This design was run with modified .lib files in place of the original ASAP7 PDK's. Gate delays, capacitances and power were changed (see the excerpt below), so these are not the results of the original ASAP7. The PDK's .lef, .gds and wire RC files are unchanged.

===== src/rtl/lift_call_panel_if.sv =====
// Passenger request handshake between a call source and lift_call_panel.
// The master offers {pickup, dest} with req_valid; the slave answers with req_ready.
interface lift_call_panel_if;
    logic       req_valid;
    logic [2:0] req_pickup;
    logic [2:0] req_dest;
    logic       req_ready;

    modport master (output req_valid, output req_pickup, output req_dest, input req_ready);
    modport slave  (input req_valid, input req_pickup, input req_dest, output req_ready);
endinterface


===== src/rtl/lift_call_panel.sv =====
// Lift call panel: queues passenger requests and issues them one at a time to the lift controller.
// Optional LIFT_CALL_MERGE_EN: drop requests identical to a queued or in-service entry.
module lift_call_panel #(
    parameter int FIFO_DEPTH  = 4,
    parameter int ACK_TIMEOUT = 16
) (
    input  logic                    clk,
    input  logic                    rst,
    lift_call_panel_if.slave        req_if,
    input  logic [2:0]              elev_f_i,
    input  logic                    busy_i,
    output logic [2:0]              pass_f,
    output logic [2:0]              butt_el,
    output logic                    butt_up_down,
    output logic [7:0]              call_lamp,
    output logic [3:0]              q_count,
    output logic                    err_timeout
);
    localparam int PW = (FIFO_DEPTH > 1) ? $clog2(FIFO_DEPTH) : 1;
    localparam int TW = $clog2(ACK_TIMEOUT + 1);

    typedef enum logic [1:0] {IDLE, ISSUE, WAIT_ACK, WAIT_DONE} state_t;
    typedef struct packed {
        logic [2:0] pickup;
        logic [2:0] dest;
    } entry_t;

    state_t          state_q;
    entry_t          svc_q;
    entry_t          mem_q [FIFO_DEPTH];
    logic [PW-1:0]   wr_ptr_q, rd_ptr_q;
    logic [3:0]      count_q, count_d;
    logic            ready_q, strobe_q, err_q;
    logic [2:0]      pass_q, el_q;
    logic [7:0]      lamp_q, lamp_d;
    logic [TW-1:0]   timer_q;

    entry_t          req_e;
    logic            push_hs, store, pop, complete, timeout, release_svc, merge;
    logic            dup_q;
    logic [7:0]      queued_mask;

    assign req_e   = '{pickup: req_if.req_pickup, dest: req_if.req_dest};
    assign push_hs = req_if.req_valid && ready_q;

    // NOTE: every always_comb output gets a default first so no path leaves it unassigned (no latch).
    always_comb begin
        queued_mask = '0;
        dup_q       = 1'b0;
        for (int k = 0; k < FIFO_DEPTH; k++) begin
            if (k < int'(count_q)) begin
                queued_mask[mem_q[rd_ptr_q + PW'(k)].pickup] = 1'b1;
                if (mem_q[rd_ptr_q + PW'(k)] == req_e) dup_q = 1'b1;
            end
        end
    end

    assign pop         = (state_q == IDLE) && (count_q != 4'd0) && !busy_i;
    assign complete    = (state_q == WAIT_DONE) && !busy_i && (elev_f_i == svc_q.dest);
    assign timeout     = (state_q == WAIT_ACK) && !busy_i && (timer_q == TW'(ACK_TIMEOUT - 1));
    assign release_svc = complete || timeout;

`ifdef LIFT_CALL_MERGE_EN
    // A service entry finishing this edge no longer absorbs duplicates.
    assign merge = dup_q || ((state_q != IDLE) && !release_svc && (svc_q == req_e));
`else
    assign merge = 1'b0;
`endif

    assign store   = push_hs && !merge;
    assign count_d = count_q + 4'(store) - 4'(pop);

    always_comb begin
        lamp_d = lamp_q;
        if (release_svc) lamp_d[svc_q.pickup] = queued_mask[svc_q.pickup];
        if (push_hs)     lamp_d[req_e.pickup] = 1'b1;
    end

    // NOTE: queue storage has no reset; only pointers and count define which slots are valid.
    always_ff @(posedge clk) begin
        if (store) mem_q[wr_ptr_q] <= req_e;
    end

    // NOTE: sequential state uses non-blocking assignments so every register samples pre-edge values.
    always_ff @(posedge clk or posedge rst) begin
        if (rst) begin
            state_q  <= IDLE;
            svc_q    <= '0;
            wr_ptr_q <= '0;
            rd_ptr_q <= '0;
            count_q  <= '0;
            ready_q  <= 1'b0;
            strobe_q <= 1'b0;
            pass_q   <= '0;
            el_q     <= '0;
            lamp_q   <= '0;
            err_q    <= 1'b0;
            timer_q  <= '0;
        end else begin
            ready_q  <= (count_d < 4'(FIFO_DEPTH));
            count_q  <= count_d;
            lamp_q   <= lamp_d;
            strobe_q <= 1'b0;
            if (store) wr_ptr_q <= wr_ptr_q + PW'(1);
            unique case (state_q)
                IDLE: begin
                    if (pop) begin
                        svc_q    <= mem_q[rd_ptr_q];
                        pass_q   <= mem_q[rd_ptr_q].pickup;
                        el_q     <= mem_q[rd_ptr_q].dest;
                        rd_ptr_q <= rd_ptr_q + PW'(1);
                        strobe_q <= 1'b1;
                        state_q  <= ISSUE;
                    end
                end
                ISSUE: begin
                    timer_q <= '0;
                    state_q <= WAIT_ACK;
                end
                WAIT_ACK: begin
                    if (busy_i) begin
                        timer_q <= '0;
                        state_q <= WAIT_DONE;
                    end else if (timeout) begin
                        timer_q <= '0;
                        err_q   <= 1'b1;
                        state_q <= IDLE;
                    end else begin
                        timer_q <= timer_q + TW'(1);
                    end
                end
                WAIT_DONE: begin
                    if (complete) state_q <= IDLE;
                end
                default: state_q <= IDLE;
            endcase
        end
    end

    assign req_if.req_ready = ready_q;
    assign pass_f           = pass_q;
    assign butt_el          = el_q;
    assign butt_up_down     = strobe_q;
    assign call_lamp        = lamp_q;
    assign q_count          = count_q;
    assign err_timeout      = err_q;
endmodule


===== src/flat_wrapper.sv =====
// flat-port wrapper written by rule: the top's interface ports become plain ports
module lift_call_panel_flat 
#(
    parameter int FIFO_DEPTH  = 4,
    parameter int ACK_TIMEOUT = 16
)
  (clk, rst, elev_f_i, busy_i, pass_f, butt_el, butt_up_down, call_lamp, q_count, err_timeout, req_if_req_valid, req_if_req_pickup, req_if_req_dest, req_if_req_ready);
  lift_call_panel_if req_if_i ();
  input  logic clk;
  input  logic rst;
  input  logic [2:0] elev_f_i;
  input  logic busy_i;
  output logic [2:0] pass_f;
  output logic [2:0] butt_el;
  output logic butt_up_down;
  output logic [7:0] call_lamp;
  output logic [3:0] q_count;
  output logic err_timeout;
  input wire logic [$bits(req_if_i.req_valid)-1:0] req_if_req_valid;
  input wire logic [$bits(req_if_i.req_pickup)-1:0] req_if_req_pickup;
  input wire logic [$bits(req_if_i.req_dest)-1:0] req_if_req_dest;
  output wire logic [$bits(req_if_i.req_ready)-1:0] req_if_req_ready;
  assign req_if_i.req_valid = req_if_req_valid;
  assign req_if_i.req_pickup = req_if_req_pickup;
  assign req_if_i.req_dest = req_if_req_dest;
  assign req_if_req_ready = req_if_i.req_ready;
  lift_call_panel #(.FIFO_DEPTH(FIFO_DEPTH), .ACK_TIMEOUT(ACK_TIMEOUT)) u_core (.clk(clk), .rst(rst), .req_if(req_if_i), .elev_f_i(elev_f_i), .busy_i(busy_i), .pass_f(pass_f), .butt_el(butt_el), .butt_up_down(butt_up_down), .call_lamp(call_lamp), .q_count(q_count), .err_timeout(err_timeout));
endmodule

===== config.mk =====
export PLATFORM = asap7
export DESIGN_NAME = lift_call_panel_flat
export DESIGN_NICKNAME = d
export VERILOG_FILES = /design/src/rtl/lift_call_panel_if.sv /design/src/rtl/lift_call_panel.sv /design/src/flat_wrapper.sv
export SDC_FILE = /design/constraint.sdc
export NUM_CORES = 1
export LEC_CHECK = 0
export ABC_AREA = 1
export BUFFER_PORTS_ARGS = -buffer_cell BUFx2_ASAP7_75t_R
export CORE_UTILIZATION = 40
export CORNER = WC
export DETAILED_ROUTE_END_ITERATION = 16
export GPL_TIMING_DRIVEN = 0
export HOLD_SLACK_MARGIN = 3.0
export RECOVER_POWER = 50
export REMOVE_ABC_BUFFERS = 1
export SYNTH_ARGS = -nofsm -noshare
export SYNTH_HDL_FRONTEND = slang
export SYNTH_SLANG_ARGS = --single-unit
export WC_NLDM_LIB_FILES = /design/modified/asap7sc7p5t_AO_RVT_SS_nldm_211120.lib /design/modified/asap7sc7p5t_INVBUF_RVT_SS_nldm_220122.lib /design/modified/asap7sc7p5t_OA_RVT_SS_nldm_211120.lib /design/modified/asap7sc7p5t_SIMPLE_RVT_SS_nldm_211120.lib /design/modified/asap7sc7p5t_SEQ_RVT_SS_nldm_220123.lib

===== constraint.sdc =====
# times in ps, capacitances in fF
create_clock -name clk -period 410 [get_ports clk]
set_clock_uncertainty 10 [all_clocks]
set_input_delay 20.5 -clock clk [delete_from_list [all_inputs] [get_ports clk]]
set_output_delay 20.5 -clock clk [all_outputs]
set_load 10 [all_outputs]

===== asap7_excerpts/config.mk =====
# Excerpt of asap7/config.mk
# The design's config.mk overrides what is set with ?=.
export DONT_USE_CELLS          = *x1p*_ASAP7* *xp*_ASAP7*
export DONT_USE_CELLS          += SDF* ICG*
export IO_PLACER_H             ?= M4
export IO_PLACER_V             ?= M5
export MIN_ROUTING_LAYER       ?= M2
export MIN_CLK_ROUTING_LAYER   ?= M4
export MAX_ROUTING_LAYER       ?= M7

===== asap7_excerpts/tech.lef =====
# Excerpt of asap7/lef/asap7_tech_1x_201209.lef
LAYER M1
  TYPE ROUTING ;
  DIRECTION VERTICAL ;
  PITCH 0.036 ;
  WIDTH 0.018 ;
END M1
LAYER M2
  TYPE ROUTING ;
  DIRECTION HORIZONTAL ;
  WIDTH 0.018 ;
  PITCH 0.045 0.036 ;
END M2
LAYER M3
  TYPE ROUTING ;
  DIRECTION VERTICAL ;
  PITCH 0.036 ;
  WIDTH 0.018 ;
END M3
LAYER M4
  TYPE ROUTING ;
  DIRECTION HORIZONTAL ;
  PITCH 0.048 ;
  WIDTH 0.024 ;
END M4
LAYER M5
  TYPE ROUTING ;
  DIRECTION VERTICAL ;
  PITCH 0.048 ;
  WIDTH 0.024 ;
END M5
LAYER M6
  TYPE ROUTING ;
  DIRECTION HORIZONTAL ;
  PITCH 0.064 ;
  WIDTH 0.032 ;
END M6
LAYER M7
  TYPE ROUTING ;
  DIRECTION VERTICAL ;
  PITCH 0.064 ;
  WIDTH 0.032 ;
  TYPE ROUTING ;
  DIRECTION VERTICAL ;
END M7
# Excerpt of asap7/lef/asap7sc7p5t_28_R_1x_220121a.lef
SITE asap7sc7p5t
  CLASS CORE ;
  SIZE 0.054 BY 0.270 ;
END asap7sc7p5t

===== asap7_excerpts/setRC.tcl =====
# Excerpt of asap7/setRC.tcl
# Resistance in kohm and capacitance in fF, per um of wire. Final timing uses extracted values instead.
set_layer_rc -layer M2 -resistance 4.62311E-02 -capacitance 1.84542E-01
set_layer_rc -layer M3 -resistance 3.63251E-02 -capacitance 1.53955E-01
set_layer_rc -layer M4 -resistance 2.03083E-02 -capacitance 1.89434E-01
set_layer_rc -layer M5 -resistance 1.93005E-02 -capacitance 1.71593E-01
set_layer_rc -layer M6 -resistance 1.18619E-02 -capacitance 1.76146E-01
set_layer_rc -layer M7 -resistance 1.25311E-02 -capacitance 1.47030E-01
set_wire_rc -signal -resistance 3.23151E-02 -capacitance 1.73323E-01
set_wire_rc -clock -resistance 5.13971E-02 -capacitance 1.44549E-01

===== asap7_excerpts/modified/cells.lib =====
/* modified .lib (not the original values) */
/* Excerpt of the modified library that the flow read. Cells: for some kinds of gate, the type with
   the most total area after synthesis (run 1). Some cells of the worst setup path after synthesis
   (run 1) are included. Some of that path's arcs have their delay table, with only the index points
   near the path's slews and loads. Of an arc's conditions, only those that set its delay on the
   path are kept. The other tables are samples, cut to their first index points. Units and nominal
   conditions, the same in each file, are given once. Other cells, attributes and tables are
   omitted. */
/* /design/modified/asap7sc7p5t_AO_RVT_SS_nldm_211120.lib (modified) */
library (asap7sc7p5t_AO_RVT_SS_nldm_211120) {
  delay_model : table_lookup;
  capacitive_load_unit (1,ff);
  leakage_power_unit : "1pW";
  time_unit : "1ps";
  voltage_unit : "1V";
  nom_voltage : 0.63;
  lu_table_template (delay_template_7x7_x1) {
    variable_1 : input_net_transition;
    variable_2 : total_output_net_capacitance;
  }
  power_lut_template (power_template_7x7_x1) {
    variable_1 : input_transition_time;
    variable_2 : total_output_net_capacitance;
  }
  cell (AO21x1_ASAP7_75t_R) {
    area : 0.08748;
    leakage_power () {
      value : 638.228;
    }
    pin (Y) {
      direction : output;
      function : "(A1 * A2) + (B)";
      max_capacitance : 46.08;
      timing () {
        related_pin : "B";
        timing_sense : positive_unate;
        timing_type : combinational;
        when : "(!A1 * A2)";
        cell_rise (delay_template_7x7_x1) {
          index_1 ("20, 40, 80");
          index_2 ("0.72, 1.44, 2.88");
          values ( \
            "19.2528, 23.0436, 30.3296", \
            "23.6211, 27.4658, 34.7601", \
            "29.7352, 33.6344, 40.9637" \
          );
        }
      }
      internal_power () {
        related_pin : "B";
        when : "(!A1 * !A2)";
        rise_power (power_template_7x7_x1) {
          index_1 ("5, 10");
          index_2 ("0.72, 1.44");
          values ( \
            "0.106512, 0.110006", \
            "0.103427, 0.107056" \
          );
        }
      }
    }
    pin (A1) {
      direction : input;
      capacitance : 0.493926;
      rise_capacitance : 0.493926;
      fall_capacitance : 0.486778;
    }
    pin (A2) {
      direction : input;
      capacitance : 0.507122;
      rise_capacitance : 0.506893;
      fall_capacitance : 0.507122;
    }
    pin (B) {
      direction : input;
      capacitance : 0.507975;
      rise_capacitance : 0.504327;
      fall_capacitance : 0.507975;
    }
  }
}
/* /design/modified/asap7sc7p5t_INVBUF_RVT_SS_nldm_220122.lib (modified) */
library (asap7sc7p5t_INVBUF_RVT_SS_nldm_211120) {
  lu_table_template (delay_template_7x7_x1) {
    variable_1 : input_net_transition;
    variable_2 : total_output_net_capacitance;
  }
  cell (BUFx12f_ASAP7_75t_R) {
    area : 0.26244;
    leakage_power () {
      value : 7920.78;
    }
    pin (Y) {
      direction : output;
      function : "A";
      max_capacitance : 368.64;
    }
    pin (A) {
      direction : input;
      capacitance : 1.78415;
      rise_capacitance : 1.78415;
      fall_capacitance : 1.78335;
    }
  }
  cell (BUFx6f_ASAP7_75t_R) {
    area : 0.1458;
    pin (Y) {
      direction : output;
      function : "A";
      max_capacitance : 184.32;
      timing () {
        related_pin : "A";
        timing_sense : positive_unate;
        timing_type : combinational;
        cell_fall (delay_template_7x7_x1) {
          index_1 ("20, 40");
          index_2 ("2.88, 5.76, 11.52");
          values ( \
            "34.2818, 38.3091, 45.0273", \
            "42.4697, 46.5245, 53.2075" \
          );
        }
      }
    }
    pin (A) {
      direction : input;
      capacitance : 0.917777;
      rise_capacitance : 0.917777;
      fall_capacitance : 0.916776;
    }
  }
  cell (INVx1_ASAP7_75t_R) {
    area : 0.04374;
    leakage_power () {
      value : 388.937;
    }
    pin (Y) {
      direction : output;
      function : "!A";
      max_capacitance : 46.08;
      timing () {
        related_pin : "A";
        timing_sense : negative_unate;
        timing_type : combinational;
        cell_rise (delay_template_7x7_x1) {
          index_1 ("5, 10, 20, 40");
          index_2 ("0.72, 1.44, 2.88");
          values ( \
            "7.35266, 10.8212, 17.6702", \
            "8.66207, 12.1546, 19.0114", \
            "11.2554, 14.8213, 21.6935", \
            "14.9241, 19.8514, 27.3103" \
          );
        }
      }
    }
    pin (A) {
      direction : input;
      capacitance : 0.526677;
      rise_capacitance : 0.526677;
      fall_capacitance : 0.526082;
    }
  }
}
/* /design/modified/asap7sc7p5t_OA_RVT_SS_nldm_211120.lib (modified) */
library (asap7sc7p5t_OA_RVT_SS_nldm_211120) {
  lu_table_template (delay_template_7x7_x1) {
    variable_1 : input_net_transition;
    variable_2 : total_output_net_capacitance;
  }
  cell (OAI21x1_ASAP7_75t_R) {
    area : 0.11664;
    leakage_power () {
      value : 1145.53;
    }
    pin (Y) {
      direction : output;
      function : "(!A1 * !A2) + (!B)";
      max_capacitance : 46.08;
      timing () {
        related_pin : "A1";
        timing_sense : negative_unate;
        timing_type : combinational;
        cell_rise (delay_template_7x7_x1) {
          index_1 ("5, 10");
          index_2 ("0.72, 1.44, 2.88");
          values ( \
            "15.8677, 20.7777, 30.447", \
            "17.349, 22.2357, 31.9745" \
          );
        }
      }
    }
    pin (A1) {
      direction : input;
      capacitance : 0.802027;
      rise_capacitance : 0.802027;
      fall_capacitance : 0.794414;
    }
    pin (A2) {
      direction : input;
      capacitance : 0.682006;
      rise_capacitance : 0.682006;
      fall_capacitance : 0.680549;
    }
    pin (B) {
      direction : input;
      capacitance : 0.910697;
      rise_capacitance : 0.909979;
      fall_capacitance : 0.910697;
    }
  }
}
/* /design/modified/asap7sc7p5t_SIMPLE_RVT_SS_nldm_211120.lib (modified) */
library (asap7sc7p5t_SIMPLE_RVT_SS_nldm_211120) {
  lu_table_template (delay_template_7x7_x1) {
    variable_1 : input_net_transition;
    variable_2 : total_output_net_capacitance;
  }
  power_lut_template (power_template_7x7_x1) {
    variable_1 : input_transition_time;
    variable_2 : total_output_net_capacitance;
  }
  cell (AND2x2_ASAP7_75t_R) {
    area : 0.08748;
    leakage_power () {
      value : 925.969;
    }
    pin (Y) {
      direction : output;
      function : "(A * B)";
      max_capacitance : 92.16;
    }
    pin (A) {
      direction : input;
      capacitance : 0.398271;
      rise_capacitance : 0.398271;
      fall_capacitance : 0.389067;
    }
    pin (B) {
      direction : input;
      capacitance : 0.436445;
      rise_capacitance : 0.436;
      fall_capacitance : 0.436445;
    }
  }
  cell (AND3x4_ASAP7_75t_R) {
    area : 0.20412;
    pin (Y) {
      direction : output;
      function : "(A * B * C)";
      max_capacitance : 184.32;
      timing () {
        related_pin : "C";
        timing_sense : positive_unate;
        timing_type : combinational;
        cell_fall (delay_template_7x7_x1) {
          index_1 ("10, 20");
          index_2 ("2.88, 5.76, 11.52");
          values ( \
            "26.5977, 29.9347, 35.346", \
            "28.7283, 32.0442, 37.4933" \
          );
        }
      }
    }
    pin (A) {
      direction : input;
      capacitance : 0.827389;
      rise_capacitance : 0.826975;
      fall_capacitance : 0.827389;
    }
    pin (B) {
      direction : input;
      capacitance : 0.79;
      rise_capacitance : 0.79;
      fall_capacitance : 0.760724;
    }
    pin (C) {
      direction : input;
      capacitance : 0.818356;
      rise_capacitance : 0.818356;
      fall_capacitance : 0.787243;
    }
  }
  cell (FAx1_ASAP7_75t_R) {
    area : 0.20412;
    leakage_power () {
      value : 1149.63;
    }
    pin (CON) {
      direction : output;
      function : "(!A * !B) + (!A * !CI) + (!B * !CI)";
      max_capacitance : 46.08;
      timing () {
        related_pin : "CI";
        timing_sense : negative_unate;
        timing_type : combinational;
        when : "(!A * B)";
        cell_rise (delay_template_7x7_x1) {
          index_1 ("10, 20");
          index_2 ("0.72, 1.44");
          values ( \
            "31.3617, 41.5446", \
            "34.2538, 44.4442" \
          );
        }
      }
    }
    pin (SN) {
      direction : output;
      function : "(A * B * !CI) + (A * !B * CI) + (!A * B * CI) + (!A * !B * !CI)";
      max_capacitance : 46.08;
    }
    pin (A) {
      direction : input;
      capacitance : 1.59735;
      rise_capacitance : 1.59735;
      fall_capacitance : 1.59421;
    }
    pin (B) {
      direction : input;
      capacitance : 1.74778;
      rise_capacitance : 1.74681;
      fall_capacitance : 1.74778;
    }
    pin (CI) {
      direction : input;
      capacitance : 1.32629;
      rise_capacitance : 1.32192;
      fall_capacitance : 1.32629;
    }
  }
  cell (NAND2x1_ASAP7_75t_R) {
    area : 0.08748;
    leakage_power () {
      value : 846.517;
    }
    pin (Y) {
      direction : output;
      function : "(!A) + (!B)";
      max_capacitance : 46.08;
      timing () {
        related_pin : "B";
        timing_sense : negative_unate;
        timing_type : combinational;
        cell_fall (delay_template_7x7_x1) {
          index_1 ("20, 40, 80");
          index_2 ("0.72, 1.44");
          values ( \
            "10.7853, 13.6837", \
            "13.9215, 17.9017", \
            "17.8206, 23.2804" \
          );
        }
      }
      internal_power () {
        related_pin : "B";
        rise_power (power_template_7x7_x1) {
          index_1 ("5, 10");
          index_2 ("0.72, 1.44");
          values ( \
            "0.157931, 0.162871", \
            "0.151445, 0.15763" \
          );
        }
      }
    }
    pin (A) {
      direction : input;
      capacitance : 0.758417;
      rise_capacitance : 0.758417;
      fall_capacitance : 0.731784;
    }
    pin (B) {
      direction : input;
      capacitance : 0.758044;
      rise_capacitance : 0.757969;
      fall_capacitance : 0.758044;
    }
  }
  cell (NOR2x1_ASAP7_75t_R) {
    area : 0.08748;
    leakage_power () {
      value : 797.993;
    }
    pin (Y) {
      direction : output;
      function : "(!A * !B)";
      max_capacitance : 46.08;
      timing () {
        related_pin : "A";
        timing_sense : negative_unate;
        timing_type : combinational;
        cell_rise (delay_template_7x7_x1) {
          index_1 ("5, 10");
          index_2 ("0.72, 1.44");
          values ( \
            "14.6419, 19.5245", \
            "16.3556, 21.2745" \
          );
        }
      }
    }
    pin (A) {
      direction : input;
      capacitance : 0.761566;
      rise_capacitance : 0.739605;
      fall_capacitance : 0.761566;
    }
    pin (B) {
      direction : input;
      capacitance : 0.77408;
      rise_capacitance : 0.77408;
      fall_capacitance : 0.772684;
    }
  }
  cell (OR3x1_ASAP7_75t_R) {
    area : 0.08748;
    leakage_power () {
      value : 1009.46;
    }
    pin (Y) {
      direction : output;
      function : "(A) + (B) + (C)";
      max_capacitance : 46.08;
      timing () {
        related_pin : "A";
        timing_sense : positive_unate;
        timing_type : combinational;
        cell_rise (delay_template_7x7_x1) {
          index_1 ("5, 10");
          index_2 ("0.72, 1.44");
          values ( \
            "15.7857, 19.7847", \
            "17.2167, 21.2355" \
          );
        }
      }
    }
    pin (A) {
      direction : input;
      capacitance : 0.499753;
      rise_capacitance : 0.499753;
      fall_capacitance : 0.499079;
    }
    pin (B) {
      direction : input;
      capacitance : 0.464922;
      rise_capacitance : 0.458921;
      fall_capacitance : 0.464922;
    }
    pin (C) {
      direction : input;
      capacitance : 0.465396;
      rise_capacitance : 0.457266;
      fall_capacitance : 0.465396;
    }
  }
  cell (TIEHIx1_ASAP7_75t_R) {
    area : 0.04374;
    leakage_power () {
      value : 0.654542;
    }
    pin (H) {
      direction : output;
      function : "1";
    }
  }
  cell (XOR2x2_ASAP7_75t_R) {
    area : 0.16038;
    leakage_power () {
      value : 1678.68;
    }
    pin (Y) {
      direction : output;
      function : "(A * !B) + (!A * B)";
      max_capacitance : 92.16;
      timing () {
        related_pin : "A";
        timing_sense : positive_unate;
        timing_type : combinational;
        when : "!B";
        cell_fall (delay_template_7x7_x1) {
          index_1 ("10, 20");
          index_2 ("1.44, 2.88");
          values ( \
            "30.4278, 34.5505", \
            "32.5271, 36.6489" \
          );
        }
      }
    }
    pin (A) {
      direction : input;
      capacitance : 0.915035;
      rise_capacitance : 0.846188;
      fall_capacitance : 0.915035;
    }
    pin (B) {
      direction : input;
      capacitance : 0.973248;
      rise_capacitance : 0.973248;
      fall_capacitance : 0.964604;
    }
  }
}
/* /design/modified/asap7sc7p5t_SEQ_RVT_SS_nldm_220123.lib (modified) */
library (asap7sc7p5t_SEQ_RVT_SS_nldm_220123) {
  lu_table_template (delay_template_7x7) {
    variable_1 : input_net_transition;
    variable_2 : total_output_net_capacitance;
  }
  power_lut_template (passive_power_template_7x1) {
    variable_1 : input_transition_time;
  }
  cell (DFFASRHQNx1_ASAP7_75t_R) {
    area : 0.37908;
    leakage_power () {
      value : 1681.84;
    }
    pin (QN) {
      direction : output;
      function : "IQN";
      max_capacitance : 46.08;
      timing () {
        related_pin : "CLK";
        timing_sense : non_unate;
        timing_type : rising_edge;
        cell_fall (delay_template_7x7) {
          index_1 ("5, 10");
          index_2 ("0.72, 1.44, 2.88");
          values ( \
            "56.2417, 62.7889, 72.7258", \
            "57.5242, 64.0861, 74.025" \
          );
        }
      }
    }
    pin (CLK) {
      direction : input;
      capacitance : 0.420963;
      rise_capacitance : 0.420963;
      fall_capacitance : 0.420394;
      internal_power () {
        when : "(!D * !RESETN * !SETN * !QN)";
        rise_power (passive_power_template_7x1) {
          index_1 ("5, 10, 20");
          values ( \
            "0.341751, 0.339221, 0.335212" \
          );
        }
      }
    }
    pin (D) {
      direction : input;
      capacitance : 0.511977;
      rise_capacitance : 0.511977;
      fall_capacitance : 0.506042;
    }
    pin (RESETN) {
      direction : input;
      capacitance : 0.682904;
      rise_capacitance : 0.682904;
      fall_capacitance : 0.680034;
    }
    pin (SETN) {
      direction : input;
      capacitance : 0.995618;
      rise_capacitance : 0.995618;
      fall_capacitance : 0.995123;
    }
    ff (IQN,IQNN) {
      clear : "!SETN";
      clocked_on : "CLK";
      next_state : "!D";
      preset : "!RESETN";
    }
  }
}

(results with the modified .lib)
; Word level (Yosys, flattened, before mapping)
; Memories as Yosys holds them, arrays and structs flattened.
; Cells that the tools add are included.
[word_totals]
regBits = 32
ramBits = 24
input_bits = 13
word_cells = 103
n_memories = 1
[classes]
n_addsub = 7
n_lt_le_gt_ge = 17
eq_ne = 8
mux = 33
bitwise = 5
n_reduce_logical = 21
[memory_table]
columns = name, depth, word_bits, rd, rd_ports_with_merged_regs, write_ports, line_no
row1 = u_core.mem_q, 4, 6, 4, 0, 1, lift_call_panel.sv:30  ; entry_t mem_q [FIFO_DEPTH];
[ops]
columns = op, n
row1 = $mux W8, 6
row2 = $or A8 B8 Y8, 4
row3 = $lt A3 B4 Y1 const B, 6
row4 = $demux W1 S3, 6
row5 = $ge A3 B1 Y1 const B, 6
row6 = $logic_and A1 B1 Y1, 13
row7 = $mux W1, 11
row8 = $mux W5, 2
row9 = $pmux W5 S2, 1
row10 = $bwmux W8, 1
row11 = $lt A1 B4 Y1 const A, 2
row12 = $lt A2 B4 Y1 const A, 2
row13 = $mux W2, 4
row14 = $pmux W2 S4, 1
row15 = $reduce_and A3 Y1, 2
row16 = $add A5 B1 Y5 const B, 1
row17 = $eq A5 B4 Y1 const B, 1
row18 = $add A2 B1 Y2 const B, 2
row19 = $add A2 B2 Y2 const B, 2
row20 = $add A4 B1 Y4, 1
row21 = $eq A2 B2 Y1 const B, 2
row22 = $lt A4 B3 Y1 const B, 1
row23 = $ne A2 B1 Y1 const B, 2
row24 = $reduce_bool A4 Y1, 1
row25 = other kinds (11), 11

; Depth between registers and ports, before layout
; Gate-level depths: netlist (run 1).
; An unclocked memory read counts as a cell.
[logic_depth]
depth_word = 18
depth_mapped = 13
ltp_nobuf = 11

; Worst setup path before layout (run 1)
; No wires, ideal clock.
[synth_timing]
path_kind = flip-flop to flip-flop
startpoint = register u_core.count_q[2], in the netlist u_core.q_count[2]
endpoint = register u_core.ready_q, in the netlist u_core.req_if.req_ready
setup_time_ps = 24.3
arrival_ps = 346.4
required_time_ps = 375.7
setup_slack_ps = 29.4
stages_incl_launch_ff = 12
n_path_buf = 2
synth_period_minus_slack_ps = 380.6
path_cell_list = DFFASRHQNx1 -> BUFx6f -> AND3x4 -> INVx1 -> AND3x1 -> BUFx3 -> AO21x1 -> NAND2x1 -> FAx1 -> XOR2x2 -> XOR2x2 -> AOI21x1
[synth_between]
elab_chain_cells = 5
[synth_lines]
columns = item, line_no
row1 = "start, declared", lift_call_panel.sv:32  ; logic [3:0] count_q, count_d;
row2 = "start signal, assigned", lift_call_panel.sv:101  ; count_q <= count_d;
row3 = "parallel branches: the longest is 3 deep, another holds $add A4 B1 Y4", --
row4 = $sub A4 B1 Y4 *, lift_call_panel.sv:71  ; assign count_d = count_q + 4'(store) - 4'(pop);
row5 = net u_core.count_d[2], lift_call_panel.sv:32
row6 = $lt A4 B3 Y1 *, lift_call_panel.sv:100  ; ready_q <= (count_d < 4'(FIFO_DEPTH));
row7 = "end signal, assigned", lift_call_panel.sv:100
row8 = "end, declared", lift_call_panel.sv:33  ; logic ready_q, strobe_q, err_q;
; Mark *: on every way through the listed nets, which the timed path passes.
; A chain may end at the register's enable or synchronous reset.

; Worst setup path in the final report (run 1)
[layout_timing]
startpoint = register u_core.state_q[0]
endpoint = register u_core.ready_q, in the netlist u_core.req_if.req_ready
[layout_between]
elab_chain_cells = 5
[layout_lines]
columns = item, line_no
row1 = "start, declared", lift_call_panel.sv:28  ; state_t state_q;
row2 = "start signal, assigned", lift_call_panel.sv:87  ; state_q <= IDLE;
row3 = "start signal, assigned", lift_call_panel.sv:113  ; state_q <= ISSUE;
row4 = "start signal, assigned", lift_call_panel.sv:118  ; state_q <= WAIT_ACK;
row5 = $logic_not A2 Y1, lift_call_panel.sv:58  ; assign pop = (state_q == IDLE) && (count_q != 4'd0) && !busy_i;
row6 = $logic_and A1 B1 Y1 (2 in a row), lift_call_panel.sv:58
row7 = $sub A4 B1 Y4, lift_call_panel.sv:71
row8 = net u_core.count_d[2], lift_call_panel.sv:32
row9 = $lt A4 B3 Y1, lift_call_panel.sv:100
; The timed path passes the listed nets, and every way through them passes these cells.

; The excerpt's cells in the synthesized netlist (run 1)
[synth_cells_by_type]
columns = cell, n, area_um2
row1 = DFFASRHQNx1, 32, 12.131
row2 = NAND2x1, 77, 6.736
row3 = AO21x1, 54, 4.724
row4 = NOR2x1, 43, 3.762
row5 = AND2x2, 30, 2.624
row6 = INVx1, 52, 2.274
row7 = XOR2x2, 12, 1.925
row8 = BUFx12f, 5, 1.312
row9 = AND3x4, 4, 0.816
row10 = BUFx6f, 3, 0.437
row11 = OR3x1, 3, 0.262
row12 = FAx1, 1, 0.204
row13 = OAI21x1, 1, 0.117
row14 = TIEHIx1, 1, 0.044
row15 = types not in the excerpt (18), 127, 19.216
row16 = total, 445, 56.585

; Slew, load and delay along the worst setup path after synthesis (run 1)
; No wires, ideal clock.
[synth_path_start]
path_kind = flip-flop to flip-flop
launch_clock_arrival_ps = 0.0
[synth_arcs]
columns = cell, arc, edge_in_out, input_transition_ps, fanout, load_fF, arc_delay_ps
row1 = DFFASRHQNx1, CLK->QN, rise->fall, 0.0, 1, 0.92, 56.7
row2 = BUFx6f, A->Y, fall->fall, 26.4, 5, 3.63, 38.0
row3 = AND3x4, C->Y, fall->fall, 16.3, 3, 3.11, 28.2
row4 = INVx1, A->Y, fall->rise, 12.0, 2, 1.31, 12.0
row5 = AND3x1, A->Y, rise->rise, 16.9, 1, 0.48, 20.8
row6 = BUFx3, A->Y, rise->rise, 11.0, 3, 2.75, 32.3
row7 = AO21x1, B->Y, rise->rise, 23.3, 2, 1.60, 24.6
row8 = NAND2x1, B->Y, rise->fall, 24.2, 1, 1.33, 14.1
row9 = FAx1, CI->CON, fall->rise, 15.9, 1, 0.97, 36.6
row10 = XOR2x2, B->Y, rise->fall, 79.0, 1, 0.92, 38.8
row11 = XOR2x2, A->Y, fall->fall, 12.6, 2, 1.53, 31.2
row12 = AOI21x1, B->Y, fall->rise, 15.6, 1, 0.51, 12.9
[synth_capture]
arrival_ps = 346.4
required_time_ps = 375.7
setup_slack_ps = 29.4

(results with the modified .lib)
==> impl_metrics.json, run 1 <==
{
  "status": "finished clean",
  "ys.flop_type": "DFFASRHQNx1",
  "start_util_pct": 41.2,
  "place_ws_ps": -3.87,
  "routabilityCongestion": 0.528,
  "ys_ff_latch": 56,
  "synth.cell_area_um2": 56.6,
  "grt_usage_pct": 6.49,
  "powerDensity_nw_per_um2": 21000,
  "multiInputGateArea_um2": 31.9,
  "stdcell_count": 618,
  "synthTopCellsByArea": "DFFASRHQNx1, DFFHQNx1, NAND2x1",
  "die_h_um": 13.9,
  "wirelength_um": 986,
  "port-buffer-count": 33,
  "clock_path_buffers": 2,
  "rsz0062_at_grt": "false",
  "final_core_util_pct": 46.3,
  "synth_comb_area_leader": "simple AND/OR/NAND/NOR gates",
  "grt_max_degree": 33,
  "yosysSeqAreaShare_pct": 33.8,
  "syn_avg_cell_area_um2": 0.127,
  "finalHoldViolCount": 0,
  "vias": 3718,
  "clk_latency_ps": 107,
  "clock-sinks": 56,
  "crit_start": "u_core.state_q[0]",
  "crit_required_ps": 494,
  "setup_violations": 0,
  "slew_headroom_pct": 50.3,
  "rows": 43,
  "min_from": "elev_f_i[2]",
  "crit_type": "register to register",
  "drc": 0,
  "nets": 545,
  "final.setup.worst_slack_ps": 48.8,
  "slew_viol_final": 0,
  "die_x_um": 13.9,
  "hpwl_um": 745,
  "synth_compound_area_share_pct": 15.5,
  "fmax_mhz": 2770,
  "drtAntennaViolNets": 0,
  "crit_fanout": 8,
  "cts_tree": "done",
  "drt-vias-per-instance": 6.02,
  "postSynthCellCount": 445,
  "grt-ovfl-total": 0,
  "synthAdderAreaFrac_pct": 0.361,
  "fin_crit_sh_pct": 88.1,
  "core_um2": 137,
  "fin_tns_setup_ps": 0,
  "static-leakage-power_nw": 306,
  "tightest_slew_ps": 159,
  "avgRoutedWirePerCell_um": 1.60,
  "dp.cells": 577,
  "yosys_warnings": 1,
  "cts-root-buf": "BUFx4",
  "worstPathArrival_ps": 445,
  "grt_pass1_vias": 3567,
  "synth-simple-area-share_pct": 37.0,
  "yosys.cell_types.count": 32,
  "drt-initial-drc-count": 75,
  "cts_inserted_buffers": 5,
  "grt_pass1_wl_um": 1630,
  "htree_levels": 2,
  "hold_class": "input port to register",
  "final.fill_count": 746,
  "drt-pass1-iter-count": 3,
  "ff_latch_area_um2": 19.1,
  "clk_pin_slew_ps": 59,
  "peakVddDrop_uv": 5880,
  "yosys.area.top_type": "DFFASRHQNx1",
  "period_minus_slack_ps": 361,
  "end_kind": "register",
  "timing.critical_path.from_type": "register",
  "async_flop_share_pct": 57.1,
  "ios": 34,
  "maxCapViolations": 0,
  "dieArea_um2": 193,
  "drive_gt1_share_pct": 25.8,
  "area_growth_pct": 12.2,
  "synth_top_area_share_pct": 21.4,
  "reg2reg_from": "u_core.state_q[0]",
  "antenna_cells": 0,
  "synth-xor-area-share_pct": 3.97
}
-- cell type report --
cell class              instances  share of cell area [%]
multi-input cells             314                    50.3
flip-flops and latches         56                    30.1
repair buffers                 66                    7.83
inverters                      56                    4.04
well taps                      86                    3.95
tie cells                      32                    2.20
clock buffers                   5                   0.803
clock inverters                 3                   0.758
-- Yosys cell counts, types with 2 or more instances --
master	count
AOI22x1	11
XOR2x2	12
NAND2x2	12
AND3x4	4
AND3x1	27
BUFx2	3
NAND2x1	77
INVx2	2
NAND3x1	14
AND2x2	30
BUFx3	6
NOR2x1	43
BUFx6f	3
INVx1	52
DFFASRHQNx1	32
AND2x4	2
AO21x1	54
BUFx12f	5
DFFHQNx1	24
XNOR2x2	2
OR3x1	3
AOI21x1	17
-- placed cells by master (no fill, tap or decap), drive strengths merged, types with 2 or more instances in the layout --
cell	netlist	layout
NAND2	89	89
BUF	18	71
INV	56	58
AO21	54	54
NOR2	43	43
DFFASRHQN	32	32
TIEHI	1	32
AND2	32	32
AND3	31	31
DFFHQN	24	24
AOI21	17	17
NAND3	14	14
XOR2	12	12
AOI22	11	11
OR3	3	3
XNOR2	2	2
-- routing by layer --
layer  vias to the layer above  global-route usage, %  wire, um
M1                        1547                      -         -
M2                        2017                   15.0       406
M3                         132                   13.4       496
M4                          22                   1.68        66
M5                           0                   1.50        16
M6                           0                      0         0
M7                           -                      0         0
-- state kept, by name, indices dropped and copies added, names as in the netlist --
signal and cells:
u_core.butt_up_down 1, u_core.q_count 4, u_core.timer_q 5, u_core.rd_ptr_q 2, u_core.svc_q 6, u_core.state_q 2, u_core.mem_q 24, u_core.wr_ptr_q 2
u_core.err_timeout 1, u_core.req_if.req_ready 1, u_core.call_lamp 8
-- report_power, final --
group	internal, mW	switching, mW
sequential	0.364	0.0558
clock	0.0359	0.0420
combinational	0.431	0.405
total	0.831	0.503
-- worst max-delay path, stage by stage, from the launching register on --
cell and delay (ps):
DFFASRHQNx1 93, AND3x1 44, AND3x1 36, AO21x1 28
NAND2x1 15, FAx1 38, XOR2x2 38, XOR2x2 32
AOI21x1 13
-- path summary, 6_finish.rpt --
path,cells past startpoint,end,slack (ps)
max,8,u_core.req_if.req_ready,49
min,6,u_core.state_q[1],11
max reg2reg,8,u_core.req_if.req_ready,49
min reg2reg,1,u_core.err_timeout,45
max in group asynchronous,6,u_core.wr_ptr_q[1],184
min in group asynchronous,5,u_core.timer_q[2],45
-- stage by stage --
step / hold WS, ps / total power, mW / instance area [um2]
finish: 10.8 / 1.33 / 63.5
detailed placement: 45.4 / 1.25 / 60.2
global route: 7.89 / 1.38 / 63.5
CTS: 8.63 / 1.34 / 63.4
floorplan: 20.8 / 1.15 / 55.3
global placement: 45.2 / 1.24 / 60.2
-- timing repair --
item | 4_1_cts | 5_1_grt
endpoints found under the setup margin | 7 | 3
pin swaps | 0 | 0
endpoints found under the hold margin | 77 | 16
resized for setup | 0 | 0
setup buffers | 1 | 2
cloned | 0 | 0
hold buffers | 27 | 2
-- cell families (layout without fill, tap and decap cells) --
logic type / after synthesis / count (layout)
DFF: 56 / 56
buffers and inverters: 74 / 130
AOI/OAI and AO/OA: 86 / 86
xor gates and xnor gates: 14 / 14
other: 1 / 32
and+or+nand+nor: 213 / 213
adders and majority gates: 1 / 1
Note: power is estimated with default switching activity, not from simulation.
==> run 2, diff against run 1 <==
- GPL_TIMING_DRIVEN: 0 -> default
- clock period: 410 -> 335 ps (I/O delays scaled with it)
(results with the modified .lib)
==> run 2 against run 1 <==
The flow now finishes with violations (setup timing); first-iteration DRC count shrank 35%; wire length grew 3.5%; setup slack lost 54 ps; die area is the same; fmax grew 6.2%.
==> impl_metrics.json, run 2 (synthesized netlist as in run 1, its figures left out) <==
{
  "status": "finished, violations left",
  "failed_checks": "setup timing",
  "worst_r2r_endpoint": "u_core.call_lamp[7]",
  "wirelength_um": 1020,
  "clk_latency_ps": 108,
  "die_x_um": 13.9,
  "htree_levels": 2,
  "slew_headroom_pct": 21.9,
  "tightest_slew_ps": 250,
  "fmax_mhz": 2940,
  "use_m3_pct": 13.4,
  "grt_pass1_wl_um": 1660,
  "finalHoldViolCount": 0,
  "worstPathCellList": "BUFx12f, XNOR2x2, NAND2x1, NAND2x2, NOR2x1, AOI22x1, AO21x1, NAND2x2",
  "crit_top_cell": "NAND2x2",
  "drt-initial-drc-count": 49,
  "fin_crit_sh_pct": 102,
  "final_cell_mix": "NAND2x1, BUFx2, AO21x1",
  "drt-pass1-iter-count": 2,
  "hold_class": "input port to register",
  "crit_required_ps": 411,
  "hpwl_um": 790,
  "drtAntennaViolNets": 0,
  "dieArea_um2": 193,
  "multiInputGateArea_um2": 32.2,
  "drive_gt1_share_pct": 28.1,
  "crit_type": "register to register",
  "clock-sinks": 56,
  "final.setup.worst_slack_ps": -5.11,
  "avgRoutedWirePerCell_um": 1.62,
  "ios": 34,
  "worstPathArrival_ps": 416,
  "area_growth_pct": 15.1,
  "reg2reg_from": "u_core.rd_ptr_q[0]",
  "rr_worst_depth": 8,
  "grt-busiest-layer": "M2",
  "rsz0062_at_grt": "true",
  "die_h_um": 13.9,
  "drt-vias-per-instance": 5.96,
  "start_util_pct": 41.2,
  "cts-root-buf": "BUFx4",
  "period_minus_slack_ps": 340,
  "grt_max_degree": 33,
  "routabilityCongestion": 0.561,
  "grtUsagem4_pct": 1.78,
  "crit_start": "u_core.rd_ptr_q[0]",
  "rows": 43,
  "cts_inserted_buffers": 5,
  "m2_usage_pct": 15.6,
  "grt_usage_pct": 6.67,
  "finalPower_mw": 1.71,
  "cts_tree": "done",
  "drc": 0,
  "slew_viol_final": 0,
  "vias": 3761,
  "regMostFlops": "u_core.mem_q",
  "static-leakage-power_nw": 333,
  "cp_slowest_cell": "DFFASRHQNx1",
  "peakVddDrop_uv": 8170,
  "clk_pin_slew_ps": 59,
  "grt-ovfl-total": 0,
  "clock_path_buffers": 2,
  "r2r_slack_ps": -5,
  "slowest_delay_ps": 73,
  "stdcell_count": 631,
  "antenna_cells": 0,
  "dp.cells": 591,
  "endpoint": "u_core.call_lamp[7]",
  "final_core_util_pct": 47.4,
  "setup_violations": 7,
  "fin_tns_setup_ps": -24.1,
  "nets": 558,
  "core_um2": 137,
  "largest_reg_flops": 24,
  "end_kind": "register",
  "grt_pass1_vias": 3545,
  "powerDensity_nw_per_um2": 26200,
  "ff_latch_area_um2": 19.1,
  "final.fill_count": 745,
  "final_common_cell": "NAND2x1",
  "crit_fanout": 19,
  "maxCapViolations": 0,
  "timing.critical_path.from_type": "register",
  "port-buffer-count": 33
}
[run 2: cell types whose count changed in the layout (fill, tap and decap cells not counted), sizes merged]
| cell | delta |
|---|---|
| BUF | +12 |
| XOR2 | +1 |
| INV | +1 |
| CKINVDC | -1 |
[run 2: layout make-up]
cell class / count / share of cell area (%)
clock buffers: 5 / 0.783
inverters: 56 / 4.01
clock inverters: 3 / 0.515
repair buffers: 78 / 9.85
well taps: 86 / 3.85
flip-flops and latches: 56 / 29.4
multi-input cells: 315 / 49.5
tie cells: 32 / 2.15
[run 2: worst max-delay path, delay by kind of cell, from the launching register on]
family          cells  cell delay, ps
compound gates      2              48
xor+xnor            1              59
buf+inv             1              46
flops               1              73
simple gates        4              78
[run 2: worst min path at each step]
stage                       start                  to  slack, ps  cells past startpoint
4_1_cts               elev_f_i[2]   u_core.state_q[1]          6                      6
3_3_place_gp   u_core.err_timeout  u_core.err_timeout         45                      1
2_1_floorplan  req_if_req_dest[0]  u_core.mem_q[3][0]         17                      1
3_5_place_dp   u_core.err_timeout  u_core.err_timeout         45                      1
5_1_grt               elev_f_i[0]   u_core.state_q[1]          3                      6
6_report         req_if_req_valid  u_core.wr_ptr_q[0]          9                      5
[run 2: power breakdown]
part	internal, mW	total [mW]	switching, mW
Combinational	0.590	1.10	0.513
Sequential	0.445	0.506	0.0606
Clock	0.0454	0.0990	0.0536
Total	1.08	1.71	0.627
[run 2: what timing repair did]
item	CTS	global route
pin swaps	4	3
endpoints found under the setup margin	11	12
setup buffers	1	4
gates resized for setup	11	5
hold endpoints to repair	80	0
hold buffers	26	0
gates cloned	1	0
[run 2: through the flow]
step,cell area (um2),worst slack [ps],hold slack [ps]
4_1_cts,64.9,-5.64,6.32
3_3_place_gp,61.6,3.21,45.0
3_5_place_dp,61.6,1.06,45.2
2_1_floorplan,55.3,-37.1,17.1
5_1_grt,65.1,-18.7,3.30
6_report,65.1,-5.11,8.54
[run 2: routing by layer]
| layer | up-vias | routed length (um) |
|---|---|---|
| M1 | 1573 | - |
| M2 | 2046 | 446 |
| M3 | 120 | 501 |
| M4 | 22 | 53 |
| M5 | 0 | 20 |
| M6 | 0 | 0 |
| M7 | - | 0 |
